The PDK used here is IHP SG13G2 with a modified .lib file: the timing, capacitance and power values were changed, while the .lef, .gds and wire RC files are unchanged. All results below are for the modified .lib, and differ from what the original PDK gives.

<file path="src/rtl/fifo_level_pkg.sv">
// Shared types and helpers for the arbitrary-depth valid/ready FIFO (fifo_level_vr).
package fifo_level_pkg;

    typedef enum logic [2:0] {
        OP_IDLE,
        OP_PUSH,
        OP_POP,
        OP_PUSH_POP,
        OP_BYPASS
    } fifo_op_e;

    // Wrap-around increment for pointers that live in 0..depth-1.
    function automatic int unsigned next_ptr(input int unsigned ptr, input int unsigned depth);
        return (ptr >= depth - 32'd1) ? 32'd0 : ptr + 32'd1;
    endfunction

    // A depth of one still needs a one-bit pointer.
    function automatic int unsigned ptr_width(input int unsigned depth);
        return (depth > 32'd1) ? $clog2(depth) : 32'd1;
    endfunction

endpackage

</file>
<file path="src/rtl/fifo_wrap_ctr.sv">
// Pointer counter that runs 0..MAX-1 and wraps explicitly, so MAX need not be a power of two.
module fifo_wrap_ctr
    import fifo_level_pkg::*;
#(
    parameter int unsigned MAX = 5,
    localparam int unsigned W = ptr_width(MAX)
) (
    input  logic         i_clk,
    input  logic         i_rst_n,
    input  logic         i_clr,
    input  logic         i_inc,
    output logic [W-1:0] o_cnt
);

    logic [W-1:0] r_cnt;

    always_ff @(posedge i_clk or negedge i_rst_n) begin
        if (!i_rst_n) begin
            r_cnt <= '0;
        end else if (i_clr) begin
            r_cnt <= '0;
        end else if (i_inc) begin
            r_cnt <= W'(next_ptr(32'(r_cnt), MAX));
        end
    end

    assign o_cnt = r_cnt;

endmodule

</file>
<file path="src/rtl/fifo_level_vr.sv">
// Valid/ready FIFO of any depth with fill level, almost-full/almost-empty flags and sync flush.
// Define FIFO_LEVEL_VR_BYPASS_EN to let a word pass straight through an empty FIFO in the same cycle.
module fifo_level_vr
    import fifo_level_pkg::*;
#(
    parameter int unsigned DATA_WIDTH = 8,
    parameter int unsigned DEPTH      = 5,
    parameter int unsigned AF_THRESH  = 4,
    parameter int unsigned AE_THRESH  = 1,
    localparam int unsigned CNT_W     = $clog2(DEPTH + 1)
) (
    input  logic                  clk,
    input  logic                  reset,
    input  logic                  flush,
    input  logic                  put_valid,
    output logic                  put_ready,
    input  logic [DATA_WIDTH-1:0] put_data,
    output logic                  get_valid,
    input  logic                  get_ready,
    output logic [DATA_WIDTH-1:0] get_data,
    output logic [CNT_W-1:0]      level,
    output logic                  almost_full,
    output logic                  almost_empty
);

    localparam int unsigned      PTR_W   = ptr_width(DEPTH);
    localparam logic [CNT_W-1:0] DEPTH_L = CNT_W'(DEPTH);
    localparam logic [CNT_W-1:0] AF_L    = CNT_W'(AF_THRESH);
    localparam logic [CNT_W-1:0] AE_L    = CNT_W'(AE_THRESH);

    logic [DATA_WIDTH-1:0] r_mem [DEPTH];
    logic [CNT_W-1:0]      r_level;
    logic [PTR_W-1:0]      w_rd_ptr;
    logic [PTR_W-1:0]      w_wr_ptr;
    logic                  w_empty;
    logic                  w_full;
    logic                  w_get_valid;
    logic                  w_push;
    logic                  w_pop;
    logic                  w_bypass;
    logic [DATA_WIDTH-1:0] w_head;
    fifo_op_e              w_op;

    assign w_empty   = (r_level == '0);
    assign w_full    = (r_level == DEPTH_L);
    // A full FIFO can still take a word when the consumer drains one in the same cycle.
    assign put_ready = ~flush & (~w_full | get_ready);

`ifdef FIFO_LEVEL_VR_BYPASS_EN
    assign w_get_valid = ~flush & (w_empty ? put_valid : 1'b1);
    assign w_head      = w_empty ? put_data : r_mem[w_rd_ptr];
    assign w_bypass    = w_empty & w_push & w_pop;
`else
    assign w_get_valid = ~flush & ~w_empty;
    assign w_head      = r_mem[w_rd_ptr];
    assign w_bypass    = 1'b0;
`endif

    assign get_valid = w_get_valid;
    assign get_data  = w_get_valid ? w_head : '0;
    assign w_push    = put_valid & put_ready;
    assign w_pop     = w_get_valid & get_ready;

    always_comb begin
        w_op = OP_IDLE;
        if (w_bypass) begin
            w_op = OP_BYPASS;
        end else if (w_push && w_pop) begin
            w_op = OP_PUSH_POP;
        end else if (w_push) begin
            w_op = OP_PUSH;
        end else if (w_pop) begin
            w_op = OP_POP;
        end
    end

    fifo_wrap_ctr #(.MAX(DEPTH)) u_wr_ptr (
        .i_clk   (clk),
        .i_rst_n (reset),
        .i_clr   (flush),
        .i_inc   ((w_op == OP_PUSH) || (w_op == OP_PUSH_POP)),
        .o_cnt   (w_wr_ptr)
    );

    fifo_wrap_ctr #(.MAX(DEPTH)) u_rd_ptr (
        .i_clk   (clk),
        .i_rst_n (reset),
        .i_clr   (flush),
        .i_inc   ((w_op == OP_POP) || (w_op == OP_PUSH_POP)),
        .o_cnt   (w_rd_ptr)
    );

    always_ff @(posedge clk or negedge reset) begin
        if (!reset) begin
            r_level <= '0;
        end else if (flush) begin
            r_level <= '0;
        end else begin
            case (w_op)
                OP_PUSH: r_level <= r_level + CNT_W'(1);
                OP_POP:  r_level <= r_level - CNT_W'(1);
                default: r_level <= r_level;
            endcase
        end
    end

    // Storage is deliberately left unreset; the level and pointers define what is valid.
    always_ff @(posedge clk) begin
        if ((w_op == OP_PUSH) || (w_op == OP_PUSH_POP)) begin
            r_mem[w_wr_ptr] <= put_data;
        end
    end

    assign level        = r_level;
    assign almost_full  = (r_level >= AF_L);
    assign almost_empty = (r_level <= AE_L);

endmodule

</file>
<file path="config.mk">
export PLATFORM = ihp-sg13g2
export DESIGN_NAME = fifo_level_vr
export DESIGN_NICKNAME = d
export VERILOG_FILES = /design/src/rtl/fifo_level_pkg.sv /design/src/rtl/fifo_wrap_ctr.sv /design/src/rtl/fifo_level_vr.sv
export SDC_FILE = /design/constraint.sdc
export NUM_CORES = 1
export LEC_CHECK = 0
export BUFFER_PORTS_ARGS = -buffer_cell sg13g2_buf_2
export CAP_MARGIN = 30
export CORE_MARGIN = 20
export CORE_UTILIZATION = 34
export CTS_CLUSTER_SIZE = 5
export DETAILED_ROUTE_END_ITERATION = 16
export LIB_FILES = /design/modified/sg13g2_stdcell_typ_1p20V_25C.lib
export PLACE_DENSITY = 0.62
export SLEW_MARGIN = 10
export SYNTH_ARGS = -nofsm -noshare
export SYNTH_HDL_FRONTEND = slang
export SYNTH_SLANG_ARGS = --single-unit
export TNS_END_PERCENT = 10
</file>
<file path="constraint.sdc">
create_clock -name clk -period 1.7 [get_ports clk]
set_input_delay 0.255 -clock clk [delete_from_list [all_inputs] [get_ports clk]]
set_output_delay 0.255 -clock clk [all_outputs]
set_load 0.005 [all_outputs]
</file>
<file path="ihp-sg13g2_excerpts/config.mk">
# Some lines of ihp-sg13g2/config.mk
# A value set with ?= is a default, which the design's own settings replace.
export DONT_USE_CELLS += \
sg13g2_lgcp_1 \
sg13g2_sighold \
sg13g2_slgcp_1 \
sg13g2_dfrbp_2
export IO_PLACER_V ?= Metal2
export IO_PLACER_H ?= Metal3
export CORE_MARGIN ?= 17.5
export PLACE_DENSITY ?= 0.65
export MIN_ROUTING_LAYER    ?= Metal2
export MAX_ROUTING_LAYER    ?= Metal5
</file>
<file path="ihp-sg13g2_excerpts/tech.lef">
# Some lines of ihp-sg13g2/lef/sg13g2_tech.lef
LAYER Metal2
  TYPE ROUTING ;
  DIRECTION VERTICAL ;
  PITCH 0.48 ;
  WIDTH 0.20 ;
END Metal2
LAYER Metal3
  TYPE ROUTING ;
  DIRECTION HORIZONTAL ;
  PITCH 0.42 ;
  WIDTH 0.20 ;
END Metal3
LAYER Metal4
  TYPE ROUTING ;
  DIRECTION VERTICAL ;
  PITCH 0.48 ;
  WIDTH 0.20 ;
END Metal4
LAYER Metal5
  TYPE ROUTING ;
  DIRECTION HORIZONTAL ;
  PITCH 0.42 ;
  WIDTH 0.20 ;
END Metal5
# Some lines of ihp-sg13g2/lef/sg13g2_stdcell.lef
SITE CoreSite
  CLASS CORE ;
  SIZE 0.48 BY 3.78 ;
END CoreSite
</file>
<file path="ihp-sg13g2_excerpts/setRC.tcl">
# Some lines of ihp-sg13g2/setRC.tcl
# kohm/um and pF/um, for estimates until the routed wires are extracted.
set_layer_rc -layer Metal2 -resistance 2.53519E-03 -capacitance 1.69121E-04
set_layer_rc -layer Metal3 -resistance 1.54329E-03 -capacitance 1.82832E-04
set_layer_rc -layer Metal4 -resistance 6.31424E-04 -capacitance 1.66454E-04
set_layer_rc -layer Metal5 -resistance 6.84051E-04 -capacitance 8.57431E-05
set_wire_rc -signal -resistance 2.07259E-03 -capacitance 1.73072E-04
set_wire_rc -clock -resistance 2.48603E-03 -capacitance 1.44812E-04
</file>
<file path="ihp-sg13g2_excerpts/modified/cells.lib">
/* modified .lib: these are not the original PDK's values */
/* An excerpt, not the whole library; the values are the modified ones that the flow read. Cells:
   for some kinds of gate, the type with the most total area after synthesis. It also covers part of
   the worst setup path after synthesis. Delay tables are given for some arcs of that path, cut to
   the rows and columns near its slews and loads. Where several tables fit an arc's edges, the
   slowest sets its delay; tables that set no delay on this path are left out. The other tables are
   samples, cut to their first index points. Other cells, attributes and tables are omitted. */
/* /design/modified/sg13g2_stdcell_typ_1p20V_25C.lib (modified) */
library (sg13g2_stdcell_typ_1p20V_25C) {
  delay_model : table_lookup;
  capacitive_load_unit (1,pf);
  leakage_power_unit : "1pW";
  time_unit : "1ns";
  voltage_unit : "1V";
  nom_voltage : 1.2;
  power_lut_template (POWER_7x7ds1) {
    variable_1 : input_transition_time;
    variable_2 : total_output_net_capacitance;
  }
  lu_table_template (TIMING_DELAY_7x7ds1) {
    variable_1 : input_net_transition;
    variable_2 : total_output_net_capacitance;
  }
  power_lut_template (passive_POWER_7x1ds1) {
    variable_1 : input_transition_time;
  }
  cell (sg13g2_a21o_1) {
    area : 12.7008;
    pin (X) {
      direction : "output";
      function : "((A1*A2)+B1)";
      max_capacitance : 0.3;
      timing () {
        related_pin : "B1";
        timing_sense : positive_unate;
        timing_type : combinational;
        when : "(A1 * !A2)";
        cell_fall (TIMING_DELAY_7x7ds1) {
          index_1 ("0.0186, 0.0966");
          index_2 ("0.001, 0.0234, 0.039");
          values ( \
            "0.0477743, 0.0820191, 0.101072", \
            "0.0649515, 0.0993936, 0.118615" \
          );
        }
      }
    }
    pin (A1) {
      direction : "input";
      capacitance : 0.00222842;
    }
    pin (A2) {
      direction : "input";
      capacitance : 0.00230202;
    }
    pin (B1) {
      direction : "input";
      capacitance : 0.00215794;
    }
  }
  cell (sg13g2_a221oi_1) {
    area : 14.5152;
    cell_leakage_power : 246.255;
    pin (Y) {
      direction : "output";
      function : "!((A1*A2)+(B1*B2)+C1)";
      max_capacitance : 0.3;
    }
    pin (A1) {
      direction : "input";
      capacitance : 0.00243257;
    }
    pin (A2) {
      direction : "input";
      capacitance : 0.00246203;
    }
    pin (B1) {
      direction : "input";
      capacitance : 0.00239811;
    }
    pin (B2) {
      direction : "input";
      capacitance : 0.00247688;
    }
    pin (C1) {
      direction : "input";
      capacitance : 0.00234184;
    }
  }
  cell (sg13g2_and2_1) {
    area : 9.072;
    cell_leakage_power : 188.526;
    pin (X) {
      direction : "output";
      function : "(A*B)";
      max_capacitance : 0.3;
      timing () {
        related_pin : "A";
        timing_sense : positive_unate;
        timing_type : combinational;
        cell_rise (TIMING_DELAY_7x7ds1) {
          index_1 ("0.0186, 0.0966");
          index_2 ("0.001, 0.0234, 0.039");
          values ( \
            "0.0616567, 0.125626, 0.16627", \
            "0.0915931, 0.156468, 0.197041" \
          );
        }
      }
    }
    pin (A) {
      direction : "input";
      capacitance : 0.00233916;
    }
    pin (B) {
      direction : "input";
      capacitance : 0.00233323;
    }
  }
  cell (sg13g2_buf_1) {
    area : 7.2576;
    cell_leakage_power : 114.73;
    pin (X) {
      direction : "output";
      function : "A";
      max_capacitance : 0.3;
    }
    pin (A) {
      direction : "input";
      capacitance : 0.0024671;
    }
  }
  cell (sg13g2_buf_8) {
    area : 23.5872;
    pin (X) {
      direction : "output";
      function : "A";
      max_capacitance : 2.4;
      timing () {
        related_pin : "A";
        timing_sense : positive_unate;
        timing_type : combinational;
        cell_fall (TIMING_DELAY_7x7ds1) {
          index_1 ("0.0186, 0.0966");
          index_2 ("0.001, 0.1872");
          values ( \
            "0.0592584, 0.120869", \
            "0.0941861, 0.156934" \
          );
        }
      }
    }
    pin (A) {
      direction : "input";
      capacitance : 0.0093367;
    }
  }
  cell (sg13g2_dfrbpq_1) {
    area : 48.9888;
    cell_leakage_power : 454.359;
    pin (Q) {
      direction : "output";
      function : "IQ";
      max_capacitance : 0.3;
      timing () {
        related_pin : "CLK";
        timing_sense : non_unate;
        timing_type : rising_edge;
        cell_rise (TIMING_DELAY_7x7ds1) {
          index_1 ("0.0186, 0.0966");
          index_2 ("0.001, 0.0234, 0.039");
          values ( \
            "0.109418, 0.155089, 0.18541", \
            "0.135718, 0.181791, 0.212194" \
          );
        }
      }
    }
    pin (CLK) {
      direction : "input";
      capacitance : 0.00312974;
      internal_power () {
        rise_power (passive_POWER_7x1ds1) {
          index_1 ("0.0186, 0.0966");
          values ( \
            "0.0104945, 0.0101275" \
          );
        }
      }
    }
    pin (D) {
      direction : "input";
      capacitance : 0.00160417;
    }
    pin (RESET_B) {
      direction : "input";
      capacitance : 0.00574793;
    }
    ff (IQ,IQN) {
      clear : "RESET_B'";
      clocked_on : "CLK";
      next_state : "D";
    }
  }
  cell (sg13g2_inv_1) {
    area : 5.4432;
    cell_leakage_power : 66.7834;
    pin (Y) {
      direction : "output";
      function : "!(A)";
      max_capacitance : 0.3;
      timing () {
        related_pin : "A";
        timing_sense : negative_unate;
        timing_type : combinational;
        cell_rise (TIMING_DELAY_7x7ds1) {
          index_1 ("0.0186, 0.0966");
          index_2 ("0.001, 0.0234, 0.039");
          values ( \
            "0.0143953, 0.0594278, 0.0896959", \
            "0.0278834, 0.0891653, 0.120639" \
          );
        }
      }
    }
    pin (A) {
      direction : "input";
      capacitance : 0.0030395;
    }
  }
  cell (sg13g2_mux2_1) {
    area : 18.144;
    cell_leakage_power : 369.509;
    pin (X) {
      direction : "output";
      function : "(!S*A0)+(S*A1)";
      max_capacitance : 0.3;
      timing () {
        related_pin : "S";
        timing_sense : negative_unate;
        timing_type : combinational;
        when : "(A0 * !A1)";
        cell_fall (TIMING_DELAY_7x7ds1) {
          index_1 ("0.174, 0.3294, 0.6408");
          index_2 ("0.001, 0.0234");
          values ( \
            "0.168141, 0.225463", \
            "0.19469, 0.252094", \
            "0.233523, 0.290947" \
          );
        }
      }
      internal_power () {
        related_pin : "S";
        rise_power (POWER_7x7ds1) {
          index_1 ("0.0186, 0.0966, 0.174");
          index_2 ("0.001, 0.0234, 0.039");
          values ( \
            "0.00671681, 0.00699845, 0.0070188", \
            "0.00664922, 0.00691658, 0.0069598", \
            "0.00662613, 0.0068411, 0.00688668" \
          );
        }
      }
    }
    pin (A0) {
      direction : "input";
      capacitance : 0.00222444;
    }
    pin (A1) {
      direction : "input";
      capacitance : 0.00230769;
    }
    pin (S) {
      direction : "input";
      capacitance : 0.00404025;
    }
  }
  cell (sg13g2_nand2b_1) {
    area : 9.072;
    cell_leakage_power : 151.769;
    pin (Y) {
      direction : "output";
      function : "!(!A_N*B)";
      max_capacitance : 0.3;
      timing () {
        related_pin : "A_N";
        timing_sense : positive_unate;
        timing_type : combinational;
        cell_fall (TIMING_DELAY_7x7ds1) {
          index_1 ("0.0186, 0.0966");
          index_2 ("0.001, 0.0234");
          values ( \
            "0.0400962, 0.101559", \
            "0.0607092, 0.122552" \
          );
        }
      }
    }
    pin (A_N) {
      direction : "input";
      capacitance : 0.00188343;
    }
    pin (B) {
      direction : "input";
      capacitance : 0.00254131;
    }
  }
  cell (sg13g2_nor2b_1) {
    area : 9.072;
    cell_leakage_power : 118.535;
    pin (Y) {
      direction : "output";
      function : "!(A+!B_N)";
      max_capacitance : 0.3;
    }
    pin (A) {
      direction : "input";
      capacitance : 0.003362;
    }
    pin (B_N) {
      direction : "input";
      capacitance : 0.00260582;
    }
  }
  cell (sg13g2_nor4_2) {
    area : 21.7728;
    pin (Y) {
      direction : "output";
      function : "!(A+B+C+D)";
      max_capacitance : 0.6;
      timing () {
        related_pin : "D";
        timing_sense : negative_unate;
        timing_type : combinational;
        cell_rise (TIMING_DELAY_7x7ds1) {
          index_1 ("0.0186, 0.0966");
          index_2 ("0.001, 0.0468");
          values ( \
            "0.051058, 0.278729", \
            "0.0709605, 0.299735" \
          );
        }
      }
    }
    pin (A) {
      direction : "input";
      capacitance : 0.00662271;
    }
    pin (B) {
      direction : "input";
      capacitance : 0.00657473;
    }
    pin (C) {
      direction : "input";
      capacitance : 0.00652287;
    }
    pin (D) {
      direction : "input";
      capacitance : 0.00636407;
    }
  }
  cell (sg13g2_o21ai_1) {
    area : 9.072;
    cell_leakage_power : 102.578;
    pin (Y) {
      direction : "output";
      function : "!((A1+A2)*B1)";
      max_capacitance : 0.3;
      timing () {
        related_pin : "A1";
        timing_sense : negative_unate;
        timing_type : combinational;
        cell_rise (TIMING_DELAY_7x7ds1) {
          index_1 ("0.0186, 0.0966");
          index_2 ("0.001, 0.0234");
          values ( \
            "0.0387681, 0.129704", \
            "0.055302, 0.148499" \
          );
        }
      }
      internal_power () {
        related_pin : "B1";
        rise_power (POWER_7x7ds1) {
          index_1 ("0.0186, 0.0966");
          index_2 ("0.001, 0.0234, 0.039");
          values ( \
            "0.00189875, 0.00247455, 0.002466", \
            "0.0017268, 0.00220992, 0.00225361" \
          );
        }
      }
    }
    pin (A1) {
      direction : "input";
      capacitance : 0.00384357;
    }
    pin (A2) {
      direction : "input";
      capacitance : 0.00380828;
    }
    pin (B1) {
      direction : "input";
      capacitance : 0.00365898;
    }
  }
  cell (sg13g2_or2_1) {
    area : 9.072;
    cell_leakage_power : 130.98;
    pin (X) {
      direction : "output";
      function : "(A+B)";
      max_capacitance : 0.3;
      timing () {
        related_pin : "A";
        timing_sense : positive_unate;
        timing_type : combinational;
        cell_rise (TIMING_DELAY_7x7ds1) {
          index_1 ("0.0186, 0.0966, 0.174");
          index_2 ("0.001, 0.0234, 0.039");
          values ( \
            "0.040584, 0.0880855, 0.119357", \
            "0.0673419, 0.11522, 0.14653", \
            "0.0845978, 0.133102, 0.164382" \
          );
        }
      }
    }
    pin (A) {
      direction : "input";
      capacitance : 0.00264156;
    }
    pin (B) {
      direction : "input";
      capacitance : 0.00245792;
    }
  }
  cell (sg13g2_tiehi) {
    area : 7.2576;
    cell_leakage_power : 102.777;
    pin (L_HI) {
      direction : "output";
      function : "1";
    }
  }
  cell (sg13g2_xnor2_1) {
    area : 14.5152;
    cell_leakage_power : 214.244;
    pin (Y) {
      direction : "output";
      function : "!(A^B)";
      max_capacitance : 0.3;
      timing () {
        related_pin : "A";
        timing_sense : non_unate;
        timing_type : combinational;
        cell_rise (TIMING_DELAY_7x7ds1) {
          index_1 ("0.0186, 0.0966");
          index_2 ("0.001, 0.0234");
          values ( \
            "0.0353575, 0.12117", \
            "0.0532596, 0.142079" \
          );
        }
      }
    }
    pin (A) {
      direction : "input";
      capacitance : 0.004385;
    }
    pin (B) {
      direction : "input";
      capacitance : 0.00396888;
    }
  }
}
</file>
# results with the modified .lib
Word level (Yosys, flattened, before mapping)
Memory sizes are Yosys's and may differ from the RTL's.
Cells that the tools add are included.
Widths: inputs -> output; s select.
Cells by class
  multiplexer cells: 14
  reductions and logical operators: 7
  eq/ne operators: 4
  $lt $le $gt $ge: 4
  $add $sub $neg: 4
  bitwise gates (word level): 8
Operator list (number)
  $mux 3: 7
  $add 3x1->3 const B: 3
  $ge 3x3->1 const B: 3
  $mux 8: 1
  $eq 3x2->1 const B: 2
  $mux 2: 3
  $pmux 3 s2: 1
  $and 1x1->1: 4
  $reduce_bool 2->1: 2
  $eq 3x1->1 const B: 1
  $eq 3x3->1 const B: 1
  $le 3x1->1 const B: 1
  $logic_not 3->1: 1
  $not 1->1: 3
  $reduce_bool 3->1: 1
  $sub 3x1->3 const B: 1
  $logic_or 1x1->1: 2
  $mux 1: 2
  $logic_and 1x1->1: 1
  $or 1x1->1: 1
Storage, ports and cells
  bits in writable memories: 40
  input bits: 13
  flip-flop bits (word level): 9
  memories: 1
  logic and storage cells: 45
  output and inout port bits: 15
Memory list
  r_mem: words 5, width 8, rd ports 1, clocked after memory_dff 0, wr ports 1, RTL line fifo_level_vr.sv:31  | logic [DATA_WIDTH-1:0] r_mem [DEPTH];

Depth between registers and ports, before layout
  depth after elaboration: 11
  mapped depth: 6

Modules after synthesis
A second synthesis with hierarchy kept.
Second synthesis, totals
  cells, all modules: 212
  area total of the unflattened synthesis: 4370.7 um^2
Modules (own cells, without submodules)
  fifo_level_vr: cells an instance 180, seq. area each 2106.5 um^2, area each 3826.5 um^2, times used 1
  fifo_wrap_ctr: cells an instance 16, seq. area each 147.0 um^2, area each 272.1 um^2, times used 2

Worst setup path before layout
No wires, ideal clock.
  path type: input to register
  start point: input flush
  end point: memory r_mem[1][1]
  cell stages on the path: 5
  data required time: 1.616 ns
  library setup time: 0.084 ns
  slack: 0.775 ns
  data arrival time: 0.841 ns
  buffers on the path: 1
  path through: nand2b_1 a21o_1 buf_8 nor4_2 mux2_1
On the way
  cells in the longest elaborated chain, start to end: 10
  elaborated cells on any way between the ends: 14
  those cells by class: eq/ne: 2; mux: 5; bitwise: 5; reduce/logical: 2
Ends and longest elaborated chain
  start: declaration: RTL line fifo_level_vr.sv:14  | input logic flush,
  $not 1->1 *: RTL line fifo_level_vr.sv:47, fifo_level_vr.sv:54
  $and 1x1->1: RTL line fifo_level_vr.sv:54  | assign w_get_valid = ~flush & ~w_empty;
  $and 1x1->1: RTL line fifo_level_vr.sv:62  | assign w_pop = w_get_valid & get_ready;
  $mux 2: RTL line fifo_level_vr.sv:72  | end else if (w_pop) begin
  $mux 2: RTL line fifo_level_vr.sv:70  | end else if (w_push) begin
  $mux 2 *: RTL line fifo_level_vr.sv:68  | end else if (w_push && w_pop) begin
  $eq 3x1->1 or $eq 3x2->1 (tied branches): RTL line fifo_level_vr.sv:109  | if ((w_op == OP_PUSH) || (w_op == OP_PUSH_POP)) begin
  $logic_or 1x1->1 *: RTL line fifo_level_vr.sv:109
  $mux 1 *: RTL line fifo_level_vr.sv:109
  $mux 1 (not written as such) *: RTL line fifo_level_vr.sv:110  | r_mem[w_wr_ptr] <= put_data;
  end: declaration: RTL line fifo_level_vr.sv:31
Every way passes the cells marked *; elsewhere a longest branch is shown, timed or not.

Worst setup path after layout
  start point: register r_level[1] (netlist: level[1])
  end point: output get_data[7]
On the way
  cells in the longest elaborated chain, start to end: 4
Ends and longest elaborated chain
  start: declaration: RTL line fifo_level_vr.sv:32  | logic [CNT_W-1:0] r_level;
  start signal: assignment: RTL line fifo_level_vr.sv:100  | OP_PUSH: r_level <= r_level + CNT_W'(1);
  start signal: assignment: RTL line fifo_level_vr.sv:101  | OP_POP: r_level <= r_level - CNT_W'(1);
  start signal: assignment: RTL line fifo_level_vr.sv:102  | default: r_level <= r_level;
  $logic_not 3->1: RTL line fifo_level_vr.sv:44  | assign w_empty = (r_level == '0);
  $not 1->1: RTL line fifo_level_vr.sv:54
  $and 1x1->1: RTL line fifo_level_vr.sv:54
  $mux 8: RTL line fifo_level_vr.sv:60  | assign get_data = w_get_valid ? w_head : '0;
  end: declaration: RTL line fifo_level_vr.sv:20  | output logic [DATA_WIDTH-1:0] get_data,
No other way between the ends.

Use of the excerpt's cells after synthesis
Instances and area
  dfrbpq_1: number 49, total area 2400.5 um^2
  mux2_1: number 49, total area 889.1 um^2
  o21ai_1: number 20, total area 181.4 um^2
  a221oi_1: number 9, total area 130.6 um^2
  nand2b_1: number 10, total area 90.7 um^2
  inv_1: number 13, total area 70.8 um^2
  nor2b_1: number 7, total area 63.5 um^2
  buf_1: number 7, total area 50.8 um^2
  nor4_2: number 2, total area 43.5 um^2
  buf_8: number 1, total area 23.6 um^2
  or2_1: number 2, total area 18.1 um^2
  xnor2_1: number 1, total area 14.5 um^2
  a21o_1: number 1, total area 12.7 um^2
  and2_1: number 1, total area 9.1 um^2
  tiehi: number 1, total area 7.3 um^2
  other types (12): number 35, total area 315.7 um^2
  all cells: number 208, total area 4321.9 um^2

Worst setup path after synthesis, arc by arc
No wires, ideal clock.
Launch
  path type: input to register
  arrival at the input port: 0.2550 ns
Arcs
  nand2b_1: pins A_N->Y, edge in and out fall->fall, input transition 0.0000 ns, load 0.0044 pF, cell delay 0.0445 ns
  a21o_1: pins B1->X, edge in and out fall->fall, input transition 0.0260 ns, load 0.0092 pF, cell delay 0.0619 ns
  buf_8: pins A->X, edge in and out fall->fall, input transition 0.0241 ns, load 0.0320 pF, cell delay 0.0720 ns
  nor4_2: pins D->Y, edge in and out fall->rise, input transition 0.0260 ns, load 0.0345 pF, cell delay 0.2197 ns
  mux2_1: pins S->X, edge in and out rise->fall, input transition 0.2821 ns, load 0.0016 pF, cell delay 0.1882 ns
End of the path
  data arrival time: 0.8413 ns
  data required time: 1.6158 ns
  slack: 0.7745 ns

# results with the modified .lib
==> flow_summary_export.csv <==
group,metric,value,unit
clock_network,cts_root_buffer,"buf_4",
layout,drive_gt1_share,14.3,%
pwr,p_sw,0.442,mW
clock_network,clkSinkCount,49,
synthesis,synth-compound-area-share,9.24,%
routing,first_iter_violations,67,
synthesis,synth.area.mux_share,20.6,%
sta,slew_headroom,86.1,%
die,tap_cells,0,
critical_path,cp-start-kind,"register",
die,pin_count,28,
synthesis,synthSimpleGateAreaFrac,10.2,%
status,outcome,"complete, no violations",
clock_network,htree_num_levels,3,
pwr,max-vdd-ir-drop,4.52,mV
routing,antenna_left,0,
routing,drc,0,
placed_design,place.gp.congestion,0.477,
layout,multi_input_area,0.00174,mm²
sta,period_share,82.9,%
flow_run,max_cap_violations,0,
sta,rsz0062_at_grt,"no",
sta,slew_viol_final,0,
sta,max_freq,710,MHz
synthesis,synth_area,0.00432,mm²
synthesis,synth_comb_area_leader,"multiplexers",
die,die_y,153,µm
die,fp.dieArea,0.0233,mm²
critical_path,path_class,"reg -> out",
critical_path,critPathMaxFanout,8,
clock_network,cts_inserted_buffers,9,
clock_network,cts_tree,"done",
clock_network,post-cts-setup-buffers,0,
sta,finClkSkew,0.00398,ns
clock_network,cts_hold_buf,0,
pwr,power,2.50,mW
sta,fin_crit,1.41,ns
pwr,clkPwrFrac,19.9,%
global_routing,overflow,0,
routing,wl_per_cell,24.9,µm
synthesis,synth-xor-area-share,0.336,%
routing,first_pass_iters,4,
die,die-width,153,µm
clock_network,clock_latency,0.22,ns
die,fp-row-count,29,
placed_design,io_buffers,27,
hold_path,hp-class,"in -> async",
clock_network,cts_resized,0,
pwr,p_sw_share,17.7,%
layout,fin_nets,302,
global_routing,grt_pass1_vias,1714,
global_routing,grt_max_degree,9,
global_routing,grt_usage,4.47,%
sta,fanout_violations,0,
synthesis,ys_ff_latch,49,
global_routing,grt_pass1_wl,11400,µm
layout,fillerInstances,763,
pwr,seq_power_share,70.8,%
pwr,p_int,2.05,mW
pwr,p_leak,804,nW
placed_design,hpwl,5420,µm
routing,avgViaCountPerCell,5.64,
critical_path,cp.arrival,1.15,ns
synthesis,synth-main-ff-cell,"dfrbpq_1",
synthesis,seq_area_frac_synth,55.5,%
synthesis,synth-warning-count,1,
critical_path,cp-end-kind,"output pin",
synthesis,syn_inst,208,
layout,final_cells,294,
clock_network,clk_pin_slew,0.05,ns
synthesis,avgSynthCellArea,20.8,µm²
clock_network,ctsLongestPathBuffers,2,
sta,setup-violations-final,0,
global_routing,antenna_found_initial,0,
routing,routed_wirelength,7310,µm
layout,final_cell_mix,"mux2_1 (49), dfrbpq_1 (49), tiehi (40), buf_2 (27)",
layout,area_growth,16.3,%
layout,insertedDiodeCount,0,
critical_path,worstPathRequired,1.44,ns
layout,regArea,0.00240,mm²
die,start_util,35.1,%
die,coreArea,0.0123,mm²
sta,hold_viol,0,
routing,wl_metal3,3200,µm
placed_design,placed_cells,278,
sta,setup_tns,0,ns
pwr,p_comb_share,9.3,%
sta,worst_slew_pin_slew,0.349,ns
synthesis,ys_types,27,
routing,wl_metal2,3900,µm
layout,final_util,40.8,%
routing,metal4_length,215,µm
routing,vias,1658,
pwr,power_density,497,mW/mm²
-- per-layer routing --
layer	up-vias	part of all wire (%)	track usage (%)
Metal1	900	-	-
Metal2	722	53	11.7
Metal3	36	44	6.78
Metal4	0	2.9	0
Metal5	-	0	0
-- registers in the layout, indices dropped and copies added, names as in the netlist --
signal,flops
r_mem,40
level,3
u_rd_ptr.o_cnt,3
u_wr_ptr.o_cnt,3
-- power by group through the flow --
stage / clock network [mW] / registers (mW) / logic (mW)
detailed placement: 0 / 1.79 / 0.232
floorplan: 0 / 1.77 / 0.176
finish: 0.496 / 1.77 / 0.232
global placement: 0 / 1.78 / 0.230
CTS: 0.512 / 1.77 / 0.234
global route: 0.559 / 1.78 / 0.260
-- cell type report --
class | count | share of cell area (%)
clock buffers | 9 | 2.60
clock inverters | 7 | 0.758
inverters | 13 | 1.41
multi-input cells | 134 | 34.7
flip-flops and latches | 49 | 47.8
tie cells | 40 | 5.78
repair buffers | 42 | 7.04
-- metrics by stage --
step / hold slack [ns] / worst slack [ns] / area, µm²
2_1_floorplan: 0.178 / 0.775 / 4600
3_3_place_gp: 0.191 / 0.501 / 4860
3_5_place_dp: 0.192 / 0.487 / 4860
4_1_cts: 0.147 / 0.264 / 5030
5_1_grt: 0.125 / 0.177 / 5030
6_report: 0.161 / 0.291 / 5030
-- path summary, 6_finish.rpt --
kind                                   start           endpoint  depth (start not counted)  slack (ns)
setup / recovery                    level[1]        get_data[7]                          6        0.29
hold reg to reg            u_rd_ptr.o_cnt[0]  u_rd_ptr.o_cnt[0]                          2        0.21
max in group asynchronous              reset  u_rd_ptr.o_cnt[0]                          2        1.28
setup reg to reg                    level[1]        r_mem[1][7]                          5        0.66
hold / removal                         reset           level[2]                          1        0.16
min in group clk                       flush           level[2]                          2        0.17
-- synth_stat cells, types with 2 or more instances --
library cell	instances	area (µm²)
mux2_1	49	889
or2_1	2	18.1
nand4_1	2	21.8
nand3_1	2	18.1
buf_1	7	50.8
nand2b_1	10	90.7
o21ai_1	20	181
nor3_1	2	18.1
nor4_2	2	43.5
a221oi_1	9	131
buf_2	3	27.2
nor2_1	5	36.3
nand2_1	9	65.3
dfrbpq_1	49	2400
inv_1	13	70.8
a21oi_1	7	63.5
nor2b_1	7	63.5
-- kinds of logic (layout without fill, tap and decap cells) --
family,count (synthesis),in the layout
XOR/XNOR,1,1
other,1,40
AO/OA/AOI/OAI,38,38
buffers and inverters,24,71
AND/OR/NAND/NOR,46,46
flip-flops,49,49
multiplexers,49,49
-- critical path: stages (launching register included) --
cell      delay, ns
dfrbpq_1       0.19
or3_2          0.10
nor2b_1        0.28
buf_1          0.19
o21ai_1        0.04
a221oi_1       0.05
buf_2          0.09
No activity file was read; power rests on OpenSTA's default activity.
